$ cat config.mk
export PLATFORM = ihp-sg13g2
export DESIGN_NAME = serial_in_rx
export DESIGN_NICKNAME = d
export VERILOG_FILES = /design/src/rtl/serial_in_rx.sv
export SDC_FILE = /design/constraint.sdc
export NUM_CORES = 1
export LEC_CHECK = 0
export ABC_CLOCK_PERIOD_IN_PS = 3250
export BUFFER_PORTS_ARGS = -buffer_cell sg13g2_buf_2
export CAP_MARGIN = 20
export CORE_UTILIZATION = 45
export CTS_CLUSTER_SIZE = 5
export DETAILED_ROUTE_END_ITERATION = 10
export SETUP_SLACK_MARGIN = 0.2
export SLEW_MARGIN = 10
export SYNTH_ARGS = -nofsm -noshare
export SYNTH_HDL_FRONTEND = slang
export SYNTH_SLANG_ARGS = --single-unit
export TNS_END_PERCENT = 1
$ cat constraint.sdc
create_clock -name m_clock -period 3.25 [get_ports m_clock]
set_input_delay 0.4875 -clock m_clock [delete_from_list [all_inputs] [get_ports m_clock]]
set_output_delay 0.4875 -clock m_clock [all_outputs]
set_load 0.02 [all_outputs]
$ cat src/rtl/serial_in_rx.sv
// 8N1 UART receiver: oversamples the rxd line on m_clock and recovers bytes.
// Each accepted byte produces a one-cycle done strobe and sets a sticky rxready flag.
module serial_in_rx #(
  parameter int unsigned CLKS_PER_BIT = 434
) (
  input  logic       m_clock,
  input  logic       p_reset,
  input  logic       rxd,
  input  logic       port_read,
  output logic       rxready,
  output logic [7:0] data,
  output logic       done
);

  localparam logic [15:0] HALF_CNT = 16'(CLKS_PER_BIT / 2);
  localparam logic [15:0] FULL_CNT = 16'(CLKS_PER_BIT - 1);

  typedef enum logic [2:0] {
    IDLE      = 3'd0,
    START     = 3'd1,
    DATA      = 3'd2,
    STOP      = 3'd3,
    WAIT_IDLE = 3'd4
  } state_t;

  state_t      state_q;
  logic        rx_meta_q, rx_sync_q;
  logic [15:0] clk_cnt_q;
  logic [2:0]  bit_cnt_q;
  logic [7:0]  shift_q;
  logic [7:0]  data_q;
  logic        done_q;
  logic        rxready_q;
  logic        accept;
  logic        rxready_d;

  // Good stop bit seen at its mid-point: the byte is accepted on this edge.
  assign accept = (state_q == STOP) && (clk_cnt_q == FULL_CNT) && rx_sync_q;

  // The acceptance event spans the done cycle, so a read during done
  // cannot cancel the flag for the byte being delivered.
  assign rxready_d = accept | done_q | (rxready_q & ~port_read);

  always_ff @(posedge m_clock) begin
    if (p_reset) begin
      state_q   <= IDLE;
      rx_meta_q <= 1'b1;
      rx_sync_q <= 1'b1;
      clk_cnt_q <= '0;
      bit_cnt_q <= '0;
      shift_q   <= '0;
      data_q    <= '0;
      done_q    <= 1'b0;
      rxready_q <= 1'b0;
    end else begin
      rx_meta_q <= rxd;
      rx_sync_q <= rx_meta_q;
      done_q    <= 1'b0;
      rxready_q <= rxready_d;
      case (state_q)
        IDLE: begin
          clk_cnt_q <= '0;
          bit_cnt_q <= '0;
          if (!rx_sync_q) state_q <= START;
        end
        START: begin
          if (clk_cnt_q == HALF_CNT) begin
            clk_cnt_q <= '0;
            state_q   <= rx_sync_q ? IDLE : DATA;
          end else begin
            clk_cnt_q <= clk_cnt_q + 16'd1;
          end
        end
        DATA: begin
          if (clk_cnt_q == FULL_CNT) begin
            clk_cnt_q <= '0;
            shift_q   <= {rx_sync_q, shift_q[7:1]};
            bit_cnt_q <= bit_cnt_q + 3'd1;
            if (bit_cnt_q == 3'd7) state_q <= STOP;
          end else begin
            clk_cnt_q <= clk_cnt_q + 16'd1;
          end
        end
        STOP: begin
          if (clk_cnt_q == FULL_CNT) begin
            clk_cnt_q <= '0;
            if (accept) begin
              data_q  <= shift_q;
              done_q  <= 1'b1;
              state_q <= IDLE;
            end else begin
              state_q <= WAIT_IDLE;
            end
          end else begin
            clk_cnt_q <= clk_cnt_q + 16'd1;
          end
        end
        WAIT_IDLE: begin
          if (rx_sync_q) state_q <= IDLE;
        end
        default: state_q <= IDLE;
      endcase
    end
  end

  assign data    = data_q;
  assign done    = done_q;
  assign rxready = rxready_q;

endmodule

$ cat ihp-sg13g2_excerpts/config.mk
# From ihp-sg13g2/config.mk (excerpt)
# The design's config.mk overrides what is set with ?=.
export DONT_USE_CELLS += \
sg13g2_lgcp_1 \
sg13g2_sighold \
sg13g2_slgcp_1 \
sg13g2_dfrbp_2
export IO_PLACER_V ?= Metal2
export IO_PLACER_H ?= Metal3
export CORE_MARGIN ?= 17.5
export PLACE_DENSITY ?= 0.65
export MIN_ROUTING_LAYER    ?= Metal2
export MAX_ROUTING_LAYER    ?= Metal5
$ cat ihp-sg13g2_excerpts/tech.lef
# From ihp-sg13g2/lef/sg13g2_tech.lef (excerpt)
LAYER Metal1
  TYPE ROUTING ;
  DIRECTION HORIZONTAL ;
  PITCH 0.42 ;
  WIDTH 0.16 ;
END Metal1
LAYER Metal2
  TYPE ROUTING ;
  DIRECTION VERTICAL ;
  PITCH 0.48 ;
  WIDTH 0.20 ;
END Metal2
LAYER Metal3
  TYPE ROUTING ;
  DIRECTION HORIZONTAL ;
  PITCH 0.42 ;
  WIDTH 0.20 ;
END Metal3
LAYER Metal4
  TYPE ROUTING ;
  DIRECTION VERTICAL ;
  PITCH 0.48 ;
  WIDTH 0.20 ;
END Metal4
LAYER Metal5
  TYPE ROUTING ;
  DIRECTION HORIZONTAL ;
  PITCH 0.42 ;
  WIDTH 0.20 ;
END Metal5
# From ihp-sg13g2/lef/sg13g2_stdcell.lef (excerpt)
SITE CoreSite
  CLASS CORE ;
  SIZE 0.48 BY 3.78 ;
END CoreSite
$ cat ihp-sg13g2_excerpts/setRC.tcl
# From ihp-sg13g2/setRC.tcl (excerpt)
# Resistance in kohm and capacitance in pF, per um of wire. Final timing uses extracted values instead.
set_layer_rc -layer Metal2 -resistance 2.53519E-03 -capacitance 1.69121E-04
set_layer_rc -layer Metal3 -resistance 1.54329E-03 -capacitance 1.82832E-04
set_layer_rc -layer Metal4 -resistance 6.31424E-04 -capacitance 1.66454E-04
set_layer_rc -layer Metal5 -resistance 6.84051E-04 -capacitance 8.57431E-05
set_wire_rc -signal -resistance 2.07259E-03 -capacitance 1.73072E-04
set_wire_rc -clock -resistance 2.48603E-03 -capacitance 1.44812E-04
$ cat ihp-sg13g2_excerpts/cells.lib
/* Excerpt of the cell library that the flow read, with its values unchanged. It holds, for a
   selection of cell families, the type with the most instances after synthesis. It also covers part
   of the worst setup path after synthesis. Delay tables are given for some arcs of that path, cut
   to the rows and columns near its slews and loads. Further tables are examples, with their first
   few index points only. Everything else is left out. */
/* ihp-sg13g2/lib/sg13g2_stdcell_typ_1p20V_25C.lib */
library (sg13g2_stdcell_typ_1p20V_25C) {
  delay_model : table_lookup;
  capacitive_load_unit (1,pf);
  leakage_power_unit : "1pW";
  time_unit : "1ns";
  voltage_unit : "1V";
  input_threshold_pct_fall : 50;
  input_threshold_pct_rise : 50;
  nom_temperature : 25;
  nom_voltage : 1.2;
  output_threshold_pct_fall : 50;
  output_threshold_pct_rise : 50;
  slew_lower_threshold_pct_fall : 20;
  slew_lower_threshold_pct_rise : 20;
  slew_upper_threshold_pct_fall : 80;
  slew_upper_threshold_pct_rise : 80;
  operating_conditions (sg13g2_stdcell_typ_1p20V_25C) {
    process : 1;
    temperature : 25;
    voltage : 1.2;
  }
  lu_table_template (TIMING_DELAY_7x7ds1) {
    variable_1 : input_net_transition;
    variable_2 : total_output_net_capacitance;
  }
  power_lut_template (passive_POWER_7x1ds1) {
    variable_1 : input_transition_time;
  }
  cell (sg13g2_a21oi_1) {
    area : 9.072;
    cell_leakage_power : 114.477;
    pin (Y) {
      direction : "output";
      function : "!((A1*A2)+B1)";
      max_capacitance : 0.3;
      timing () {
        related_pin : "A1";
        timing_sense : negative_unate;
        timing_type : combinational;
        cell_fall (TIMING_DELAY_7x7ds1) {
          index_1 ("0.0186, 0.0966");
          index_2 ("0.001, 0.0234");
          values ( \
            "0.0394872, 0.134277", \
            "0.0686326, 0.176287" \
          );
        }
      }
    }
    pin (A1) {
      direction : "input";
      capacitance : 0.00301392;
      rise_capacitance : 0.00298592;
      fall_capacitance : 0.00304192;
    }
    pin (A2) {
      direction : "input";
      capacitance : 0.00304949;
      rise_capacitance : 0.00309582;
      fall_capacitance : 0.00300316;
    }
    pin (B1) {
      direction : "input";
      capacitance : 0.00287829;
      rise_capacitance : 0.0029488;
      fall_capacitance : 0.00280779;
    }
  }
  cell (sg13g2_and2_1) {
    area : 9.072;
    cell_leakage_power : 137.61;
    pin (X) {
      direction : "output";
      function : "(A*B)";
      max_capacitance : 0.3;
    }
    pin (A) {
      direction : "input";
      capacitance : 0.00254256;
      rise_capacitance : 0.00254437;
      fall_capacitance : 0.00254074;
    }
    pin (B) {
      direction : "input";
      capacitance : 0.00253612;
      rise_capacitance : 0.0025895;
      fall_capacitance : 0.00248274;
    }
  }
  cell (sg13g2_buf_8) {
    area : 23.5872;
    pin (X) {
      direction : "output";
      function : "A";
      max_capacitance : 2.4;
      timing () {
        related_pin : "A";
        timing_sense : positive_unate;
        timing_type : combinational;
        cell_rise (TIMING_DELAY_7x7ds1) {
          index_1 ("0.174, 0.3294");
          index_2 ("0.001, 0.1872");
          values ( \
            "0.118276, 0.194256", \
            "0.153844, 0.234287" \
          );
        }
      }
    }
    pin (A) {
      direction : "input";
      capacitance : 0.00856578;
      rise_capacitance : 0.00870885;
      fall_capacitance : 0.00842272;
    }
  }
  cell (sg13g2_dfrbpq_1) {
    area : 48.9888;
    cell_leakage_power : 510.516;
    pin (Q) {
      direction : "output";
      function : "IQ";
      max_capacitance : 0.3;
      timing () {
        related_pin : "CLK";
        timing_sense : non_unate;
        timing_type : rising_edge;
        cell_fall (TIMING_DELAY_7x7ds1) {
          index_1 ("0.0186, 0.0966");
          index_2 ("0.001, 0.0234");
          values ( \
            "0.154285, 0.209118", \
            "0.191894, 0.246853" \
          );
        }
      }
    }
    pin (CLK) {
      direction : "input";
      capacitance : 0.00276968;
      rise_capacitance : 0.00296935;
      fall_capacitance : 0.00253673;
      internal_power () {
        rise_power (passive_POWER_7x1ds1) {
          index_1 ("0.0186, 0.0966");
          values ( \
            "0.0110468, 0.0106605" \
          );
        }
      }
    }
    pin (D) {
      direction : "input";
      capacitance : 0.00141962;
      rise_capacitance : 0.00140953;
      fall_capacitance : 0.00142972;
    }
    pin (RESET_B) {
      direction : "input";
      capacitance : 0.00508666;
      rise_capacitance : 0.00509659;
      fall_capacitance : 0.00507838;
    }
    ff (IQ,IQN) {
      clear : "RESET_B'";
      clocked_on : "CLK";
      next_state : "D";
    }
  }
  cell (sg13g2_nand2b_1) {
    area : 9.072;
    cell_leakage_power : 128.618;
    pin (Y) {
      direction : "output";
      function : "!(!A_N*B)";
      max_capacitance : 0.3;
      timing () {
        related_pin : "A_N";
        timing_sense : positive_unate;
        timing_type : combinational;
        cell_rise (TIMING_DELAY_7x7ds1) {
          index_1 ("0.0186, 0.0966");
          index_2 ("0.001, 0.0234");
          values ( \
            "0.0520899, 0.117563", \
            "0.0854411, 0.151485" \
          );
        }
      }
    }
    pin (A_N) {
      direction : "input";
      capacitance : 0.00224218;
      rise_capacitance : 0.0022721;
      fall_capacitance : 0.00221226;
    }
    pin (B) {
      direction : "input";
      capacitance : 0.00302537;
      rise_capacitance : 0.00314371;
      fall_capacitance : 0.00290704;
    }
  }
  cell (sg13g2_nor2_1) {
    area : 7.2576;
    cell_leakage_power : 82.9235;
    pin (Y) {
      direction : "output";
      function : "!(A+B)";
      max_capacitance : 0.3;
    }
    pin (A) {
      direction : "input";
      capacitance : 0.00304068;
      rise_capacitance : 0.00301218;
      fall_capacitance : 0.00306918;
    }
    pin (B) {
      direction : "input";
      capacitance : 0.00291906;
      rise_capacitance : 0.00299277;
      fall_capacitance : 0.00284534;
    }
  }
  cell (sg13g2_nor4_2) {
    area : 21.7728;
    pin (Y) {
      direction : "output";
      function : "!(A+B+C+D)";
      max_capacitance : 0.6;
      timing () {
        related_pin : "C";
        timing_sense : negative_unate;
        timing_type : combinational;
        cell_rise (TIMING_DELAY_7x7ds1) {
          index_1 ("0.0186, 0.0966, 0.174");
          index_2 ("0.001, 0.0468");
          values ( \
            "0.0914896, 0.366506", \
            "0.115165, 0.392629", \
            "0.13108, 0.416917" \
          );
        }
      }
    }
    pin (A) {
      direction : "input";
      capacitance : 0.00575888;
      rise_capacitance : 0.00569235;
      fall_capacitance : 0.0058254;
    }
    pin (B) {
      direction : "input";
      capacitance : 0.00571716;
      rise_capacitance : 0.00569981;
      fall_capacitance : 0.0057345;
    }
    pin (C) {
      direction : "input";
      capacitance : 0.00567206;
      rise_capacitance : 0.00570015;
      fall_capacitance : 0.00564397;
    }
    pin (D) {
      direction : "input";
      capacitance : 0.00553397;
      rise_capacitance : 0.00571868;
      fall_capacitance : 0.00534926;
    }
  }
  cell (sg13g2_or3_1) {
    area : 12.7008;
    pin (X) {
      direction : "output";
      function : "(A+B+C)";
      max_capacitance : 0.3;
      timing () {
        related_pin : "A";
        timing_sense : positive_unate;
        timing_type : combinational;
        cell_fall (TIMING_DELAY_7x7ds1) {
          index_1 ("0.0186, 0.0966, 0.174");
          index_2 ("0.001, 0.0234, 0.039");
          values ( \
            "0.132965, 0.207909, 0.245782", \
            "0.159973, 0.235072, 0.273302", \
            "0.178827, 0.255109, 0.293378" \
          );
        }
      }
    }
    pin (A) {
      direction : "input";
      capacitance : 0.00259423;
      rise_capacitance : 0.00260481;
      fall_capacitance : 0.00258366;
    }
    pin (B) {
      direction : "input";
      capacitance : 0.00252763;
      rise_capacitance : 0.00256438;
      fall_capacitance : 0.00249088;
    }
    pin (C) {
      direction : "input";
      capacitance : 0.00240308;
      rise_capacitance : 0.00249939;
      fall_capacitance : 0.00230678;
    }
  }
  cell (sg13g2_or4_1) {
    area : 14.5152;
    pin (X) {
      direction : "output";
      function : "(A+B+C+D)";
      max_capacitance : 0.3;
      timing () {
        related_pin : "A";
        timing_sense : positive_unate;
        timing_type : combinational;
        cell_fall (TIMING_DELAY_7x7ds1) {
          index_1 ("0.0186, 0.0966");
          index_2 ("0.001, 0.0234");
          values ( \
            "0.186325, 0.273292", \
            "0.21251, 0.299456" \
          );
        }
      }
    }
    pin (A) {
      direction : "input";
      capacitance : 0.00258785;
      rise_capacitance : 0.00260102;
      fall_capacitance : 0.00257468;
    }
    pin (B) {
      direction : "input";
      capacitance : 0.00249715;
      rise_capacitance : 0.00253225;
      fall_capacitance : 0.00246206;
    }
    pin (C) {
      direction : "input";
      capacitance : 0.00246439;
      rise_capacitance : 0.00251537;
      fall_capacitance : 0.00241342;
    }
    pin (D) {
      direction : "input";
      capacitance : 0.00238229;
      rise_capacitance : 0.00248657;
      fall_capacitance : 0.00227801;
    }
  }
}
Word-level counts from Yosys, hierarchy flattened
Index checks and enable logic that the tools add are counted.
- register bits: 42
- input bits: 4
- logic and storage cells: 56
- add/subtract/negate cells: 2
- equality and inequality tests: 13
- muxes and demuxes: 15
- bitwise logic cells: 6
- reductions and logical operators: 11
- operator list (operator ; count):
    $pmux W16 S3 ; 1
    $mux W16 ; 2
    $mux W3 ; 8
    $add A16 B1 Y16 const B ; 1
    $eq A16 B8 Y1 const B ; 1
    $eq A16 B9 Y1 const B ; 1
    $pmux W3 S5 ; 1
    $ne A2 B2 Y1 const B ; 5
    $eq A3 B2 Y1 const B ; 2
    $eq A3 B3 Y1 const B ; 2
    $pmux W3 S2 ; 1
    $reduce_and A6 Y1 ; 1
    $reduce_and A2 Y1 ; 2
    $add A3 B1 Y3 const B ; 1
    $eq A3 B1 Y1 const B ; 1
    $logic_not A3 Y1 ; 1
    $not A1 Y1 ; 3
    $reduce_and A3 Y1 ; 1
    $reduce_bool A3 Y1 ; 1
    $reduce_or A3 Y1 ; 1
    $logic_and A1 B1 Y1 ; 2
    $mux W2 ; 1
    $ne A2 B1 Y1 const B ; 1
    $or A1 B1 Y1 ; 2
    4 further kinds ; 4

Logic depth before layout (Yosys ltp)
- depth in word-level cells: 6
- gate-level depth with buffers: 7

Worst setup path after synthesis
No wires, ideal clock.
- kind: register to register
- start point: reg clk_cnt_q[12]
- end point: reg shift_q[7]
- setup time: 0.126 ns
- arrival: 1.109 ns
- setup slack: 2.015 ns
- cell stages (with the launch flop): 7
- cells stage by stage: dfrbpq_1 -> or4_1 -> or3_1 -> nor4_2 -> buf_8 -> nand2b_1 -> a21oi_1
- cells in the longest elaborated chain, start to end: 2
- ends and longest elaborated chain (item ; line ; RTL):
    from (decl) ; 28 ; logic [15:0] clk_cnt_q;
    from (signal assigned) ; 71 ; clk_cnt_q <= clk_cnt_q + 16'd1;
    from (signal assigned) ; 81 ; clk_cnt_q <= clk_cnt_q + 16'd1;
    from (signal assigned) ; 95 ; clk_cnt_q <= clk_cnt_q + 16'd1;
    $eq A16 B9 Y1 ; 75 ; if (clk_cnt_q == FULL_CNT) begin
    $reduce_and A2 Y1 (no source line) ; -- ;
    to (signal assigned) ; 77 ; shift_q <= {rx_sync_q, shift_q[7:1]};
    to (decl) ; 30 ; logic [7:0] shift_q;
No other way between the ends.
A chain may end at the register's enable or synchronous reset.

Final worst setup path
- start point: reg clk_cnt_q[10]
- end point: reg data_q[0] (netlist: data[0])
- cells in the longest elaborated chain, start to end: 4
- ends and longest elaborated chain (item ; line ; RTL):
    $eq A16 B9 Y1 * ; 38, 85 ;
    $logic_and A1 B1 Y1 (2 in series) ; 38 ; assign accept = (state_q == STOP) && (clk_cnt_q == FULL_CNT) && rx_sync_q;
    $reduce_and A3 Y1 (no source line) * ; -- ;
    to (signal assigned) ; 88 ; data_q <= shift_q;
    to (decl) ; 31 ; logic [7:0] data_q;
Every way passes the cells marked *; elsewhere a longest branch is shown, timed or not.

The excerpt's cells in the synthesized netlist
- cells by type (cell type ; count ; area of all instances (sq um)):
    dfrbpq_1 ; 42 ; 2057.5
    nor2_1 ; 20 ; 145.2
    a21oi_1 ; 16 ; 145.2
    nand2b_1 ; 16 ; 145.2
    and2_1 ; 12 ; 108.9
    or3_1 ; 3 ; 38.1
    nor4_2 ; 2 ; 43.5
    buf_8 ; 1 ; 23.6
    or4_1 ; 1 ; 14.5
    types not in the excerpt (21) ; 107 ; 1130.3
    total ; 220 ; 3851.9

Worst setup path after synthesis, arc by arc
No wires, ideal clock.
- kind: register to register
- launch clock arrival: 0.0000 ns
- arc by arc (cell type ; timing arc ; edge in and out ; slew at the input (ns) ; load (pF) ; cell delay (ns) ; arrival at the output (ns)):
    dfrbpq_1 ; CLK->Q ; rise->fall ; 0.0000 ; 0.0107 ; 0.1691 ; 0.1691
    or4_1 ; A->X ; fall->fall ; 0.0424 ; 0.0114 ; 0.2348 ; 0.4039
    or3_1 ; A->X ; fall->fall ; 0.0689 ; 0.0111 ; 0.1843 ; 0.5882
    nor4_2 ; C->Y ; fall->rise ; 0.0587 ; 0.0246 ; 0.2461 ; 0.8343
    buf_8 ; A->X ; rise->rise ; 0.2653 ; 0.0472 ; 0.1587 ; 0.9930
    nand2b_1 ; A_N->Y ; rise->rise ; 0.0469 ; 0.0030 ; 0.0700 ; 1.0630
    a21oi_1 ; A1->Y ; rise->fall ; 0.0317 ; 0.0014 ; 0.0462 ; 1.1092
- arrival: 1.1092 ns
- data required time: 3.1240 ns
- setup slack: 2.0147 ns

==> results.txt <==
----------------------------------------------------
[Critical path]
  Category of cells accounting for the largest share of critical-path delay ... simple AND/OR/NAND/NOR gates
  Crit path kind ... reg2reg
  Max stage delay cell, worst path ... sg13g2_nand4_1
  Critical path peak fanout ... 8
  Required time at the worst-slack endpoint ... 3.37 ns
  Worst Path Arrival ... 1.67 ns
  Type of destination of the critical path ... flip-flop
  Buf+Inv Stages, Crit Path ... 1
  Kind of start point of the critical path ... flip-flop
  Series of cell instances along the critical path ... or2_1 -> nor4_1 -> nand4_1 -> buf_1 -> mux2_1 -> and2_1
  Crit-path max cell delay ... 0.30 ns

[Clock network]
  Count of instances resized after the clock tree is built ... 0
  Number of buffers added for setup after CTS ... 0
  Clock transition at path regs ... 0.05 ns
  Total CTS buffers ... 9
  TritonCTS clock tree ... built
  Worst skew pair latency ... 0.24 ns
  Maximum clock insertion buffer count ... 2
  Depth of the CTS H-tree ... 3
  Sinks on Clock Net ... 42
  Count of hold-fix buffers inserted at cts ... 0
  Clk Tree Root Cell ... sg13g2_buf_4

[Logic synthesis]
  Cell type with the highest aggregate area in the netlist ... sg13g2_dfrbpq_1
  Xor and xnor area share after synthesis ... 5.28%
  Gate Count Post-Synth ... 220
  Number of distinct library cells after synthesis ... 30
  Top cells by area in the synthesized netlist ... sg13g2_dfrbpq_1, sg13g2_mux2_1, sg13g2_a21oi_1, sg13g2_nand2b_1, sg13g2_nor2_1
  Synthesis-stage register bit count ... 42
  Largest family of logic cells by synthesized area ... simple AND/OR/NAND/NOR gates
  Primary flip-flop cell chosen by synthesis mapping ... sg13g2_dfrbpq_1
  Top post-synthesis cells by count ... sg13g2_dfrbpq_1, sg13g2_nor2_1, sg13g2_a21oi_1, sg13g2_nand2b_1, sg13g2_nor3_1
  Number of synthesis warnings ... 1
  Share of the yosys chip area belonging to registers ... 53.4%
  Average cell area after synthesis ... 17.5 um^2
  Area share of the leading cell type in the synthesized netlist ... 53.4%
  Share of cell area taken by muxes after synthesis ... 4.24%
  Fraction of the mapped netlist area in compound gates ... 6.12%
  Summed instance area of the synthesized netlist ... 3850 um^2
  Dominant cell by count in the synthesized netlist ... sg13g2_dfrbpq_1
  Simple-gate share of the synthesized area ... 27.7%

[Power]
  Relative contribution of combinational cells to total power ... 7.3%
  Share of total power in the clock network ... 22.8%
  Sequential share of power ... 69.9%
  Standby leakage power ... 257 nW
  Net switching power ... 0.000184 W
  Internal power ... 0.000841 W
  Areal power density over the cells ... 232 nW/um^2
  Sw frac ... 17.9%
  IR Drop Worst-Case VDD ... 1570 uV

[Route]
  ANT nets after route ... 0
  Initial DRT Pass Iterations ... 4
  Routed wire length ... 5.24 mm
  Via/cell ratio ... 5.36
  Total number of vias ... 1553
  Total routed wire length on the Metal2 layer ... 2.75 mm
  Wire length on Metal4 ... 47 um
  Wire length on Metal3 ... 2.44 mm
  Starting DRC count in detailed routing ... 49
  Routed wirelength normalized by instance count ... 18.1 um
  Post-route DRC violation count ... 0

[STA]
  Tightest Pin Transition ... 0.282 ns
  Setup repair after global routing missed its margin ... false
  Number of max-fanout violations in the final report ... 0
  Final critical-path setup slack ... 1.69 ns
  Maximum achievable frequency ... 0.642 GHz
  Final critical path time including I/O delays and setup ... 1.56 ns
  Fin Clk Skew ... 0.00921 ns
  Max-slew headroom at the worst pin ... 88.7%
  Final Hold Fails ... 0
  Share of the clock period used by the worst path ... 47.9%
  Final slew viol count ... 0
  Final sum of negative setup slack ... 0 ns
  Setup-failing EPs final ... 0

[Layout]
  Layout-stage area growth over the synthesis result ... 14.7%
  Final antenna diode count ... 0
  Net total in the final layout ... 290
  Fin area ... 4420 um^2
  Fraction of final layout cells sized beyond drive strength 1 ... 10.7%

[Floorplan]
  Die Span X ... 128 um
  Taps Inserted ... 0
  Ports ... 14
  Number of rows created at floorplan ... 24
  Initial Utilization ... 46.1%
  Die area ... 16300 um^2
  Standard cell core area ... 8360 um^2
  Height of the die ... 128 um

[Place]
  Worst setup slack before clock tree synthesis ... 1.72 ns
  Final weighted congestion in routability-driven placement ... 0.452
  Number of buffers added on ports ... 13
  HPWL reported at the end of detailed placement ... 3.86 mm
  Placed cell areas ... 4260 um^2

[Status]
  Status ... completed

[GRT]
  First-pass GRT wire length ... 8.90 mm
  Pin count of the biggest net entering global routing ... 9
  Total track usage ... 5.01%
  Vias in the first global route ... 1600
  Initial antenna violation count ... 0
  GRT overflow ... 0

[Hold path]
  Path class of the lowest-slack min-delay path ... reg2reg

[Job]
  Number of max-cap violations ... 0

----------------------------------------------------
-- layout make-up --
class / count / area [um^2]
Tie cell: 42 / 305
Fill cell: 487 / 3940
Sequential cell: 42 / 2060
Clock inverter: 6 / 32.7
Clock buffer: 9 / 131
Inverter: 6 / 32.7
Multi-Input combinational cell: 162 / 1670
Timing Repair Buffer: 23 / 191
-- cell families (layout without fill, tap and decap cells) --
kind of cell              after synthesis  in the layout
muxes                                   9              9
xor gates and xnor gates               14             14
and+or+nand+nor                       114            114
DFF                                    42             42
AOI/OAI and AO/OA                      25             25
buffers and inverters                  15             44
other                                   1             42
-- power by group through the flow --
stage          Combinational (W)  Clock (W)  Sequential (W)
2_1_floorplan          0.0000579          0        0.000724
3_3_place_gp           0.0000740          0        0.000726
3_5_place_dp           0.0000745          0        0.000726
4_1_cts                0.0000747   0.000240        0.000716
5_1_grt                0.0000865   0.000260        0.000717
6_report               0.0000743   0.000234        0.000717
-- metal layers --
layer   GRT usage [%]  vias to the layer above  share of wire, %
Metal1              -                      881                 -
Metal2           12.3                      656                52
Metal3           8.23                       14                46
Metal4              0                        2              0.90
Metal5              0                        -              0.15
-- path summary, 6_finish.rpt --
kind,from,end,slack (ns),cells past startpoint
min,rx_meta_q$_SDFF_PP1_,rx_sync_q$_SDFF_PP1_,0.29,1
max reg2reg,clk_cnt_q[10]$_SDFFE_PP0P_,data[0]$_SDFFE_PP0P_,1.69,6
min reg2reg,rx_meta_q$_SDFF_PP1_,rx_sync_q$_SDFF_PP1_,0.29,1
max,clk_cnt_q[10]$_SDFFE_PP0P_,data[0]$_SDFFE_PP0P_,1.69,6
-- sequential cells by signal, indices dropped and copies added, names as in the netlist --
signal	count
rxready	1
rx_meta_q	1
data	8
done	1
rx_sync_q	1
bit_cnt_q	3
shift_q	8
state_q	3
clk_cnt_q	16
-- stage by stage --
stage               power, W  hold WS (ns)  util (%)  instances
finish               0.00103         0.290      52.9        290
floorplan           0.000782         0.266         -        261
global route         0.00106         0.300      52.9        290
CTS                  0.00103         0.292      52.9        290
global placement    0.000800         0.269      50.9        275
detailed placement  0.000800         0.273      50.9        275
-- layout by cell type (no fill, tap or decap) --
master	count
sg13g2_a21o_1	1
sg13g2_a21oi_1	16
sg13g2_a22oi_1	3
sg13g2_and2_1	12
sg13g2_and3_1	1
sg13g2_buf_1	10
sg13g2_buf_2	13
sg13g2_buf_4	9
sg13g2_dfrbpq_1	42
sg13g2_inv_1	12
sg13g2_mux2_1	9
sg13g2_nand2_1	9
sg13g2_nand2_2	6
sg13g2_nand2b_1	16
sg13g2_nand3_1	8
sg13g2_nand3b_1	1
sg13g2_nand4_1	6
sg13g2_nor2_1	20
sg13g2_nor2b_1	1
sg13g2_nor3_1	14
sg13g2_nor3_2	1
sg13g2_nor4_1	5
sg13g2_nor4_2	2
sg13g2_o21ai_1	5
sg13g2_or2_1	8
sg13g2_or3_1	3
sg13g2_or4_1	1
sg13g2_tiehi	42
sg13g2_xnor2_1	4
sg13g2_xor2_1	10
Power figures use the tool's default switching activity.
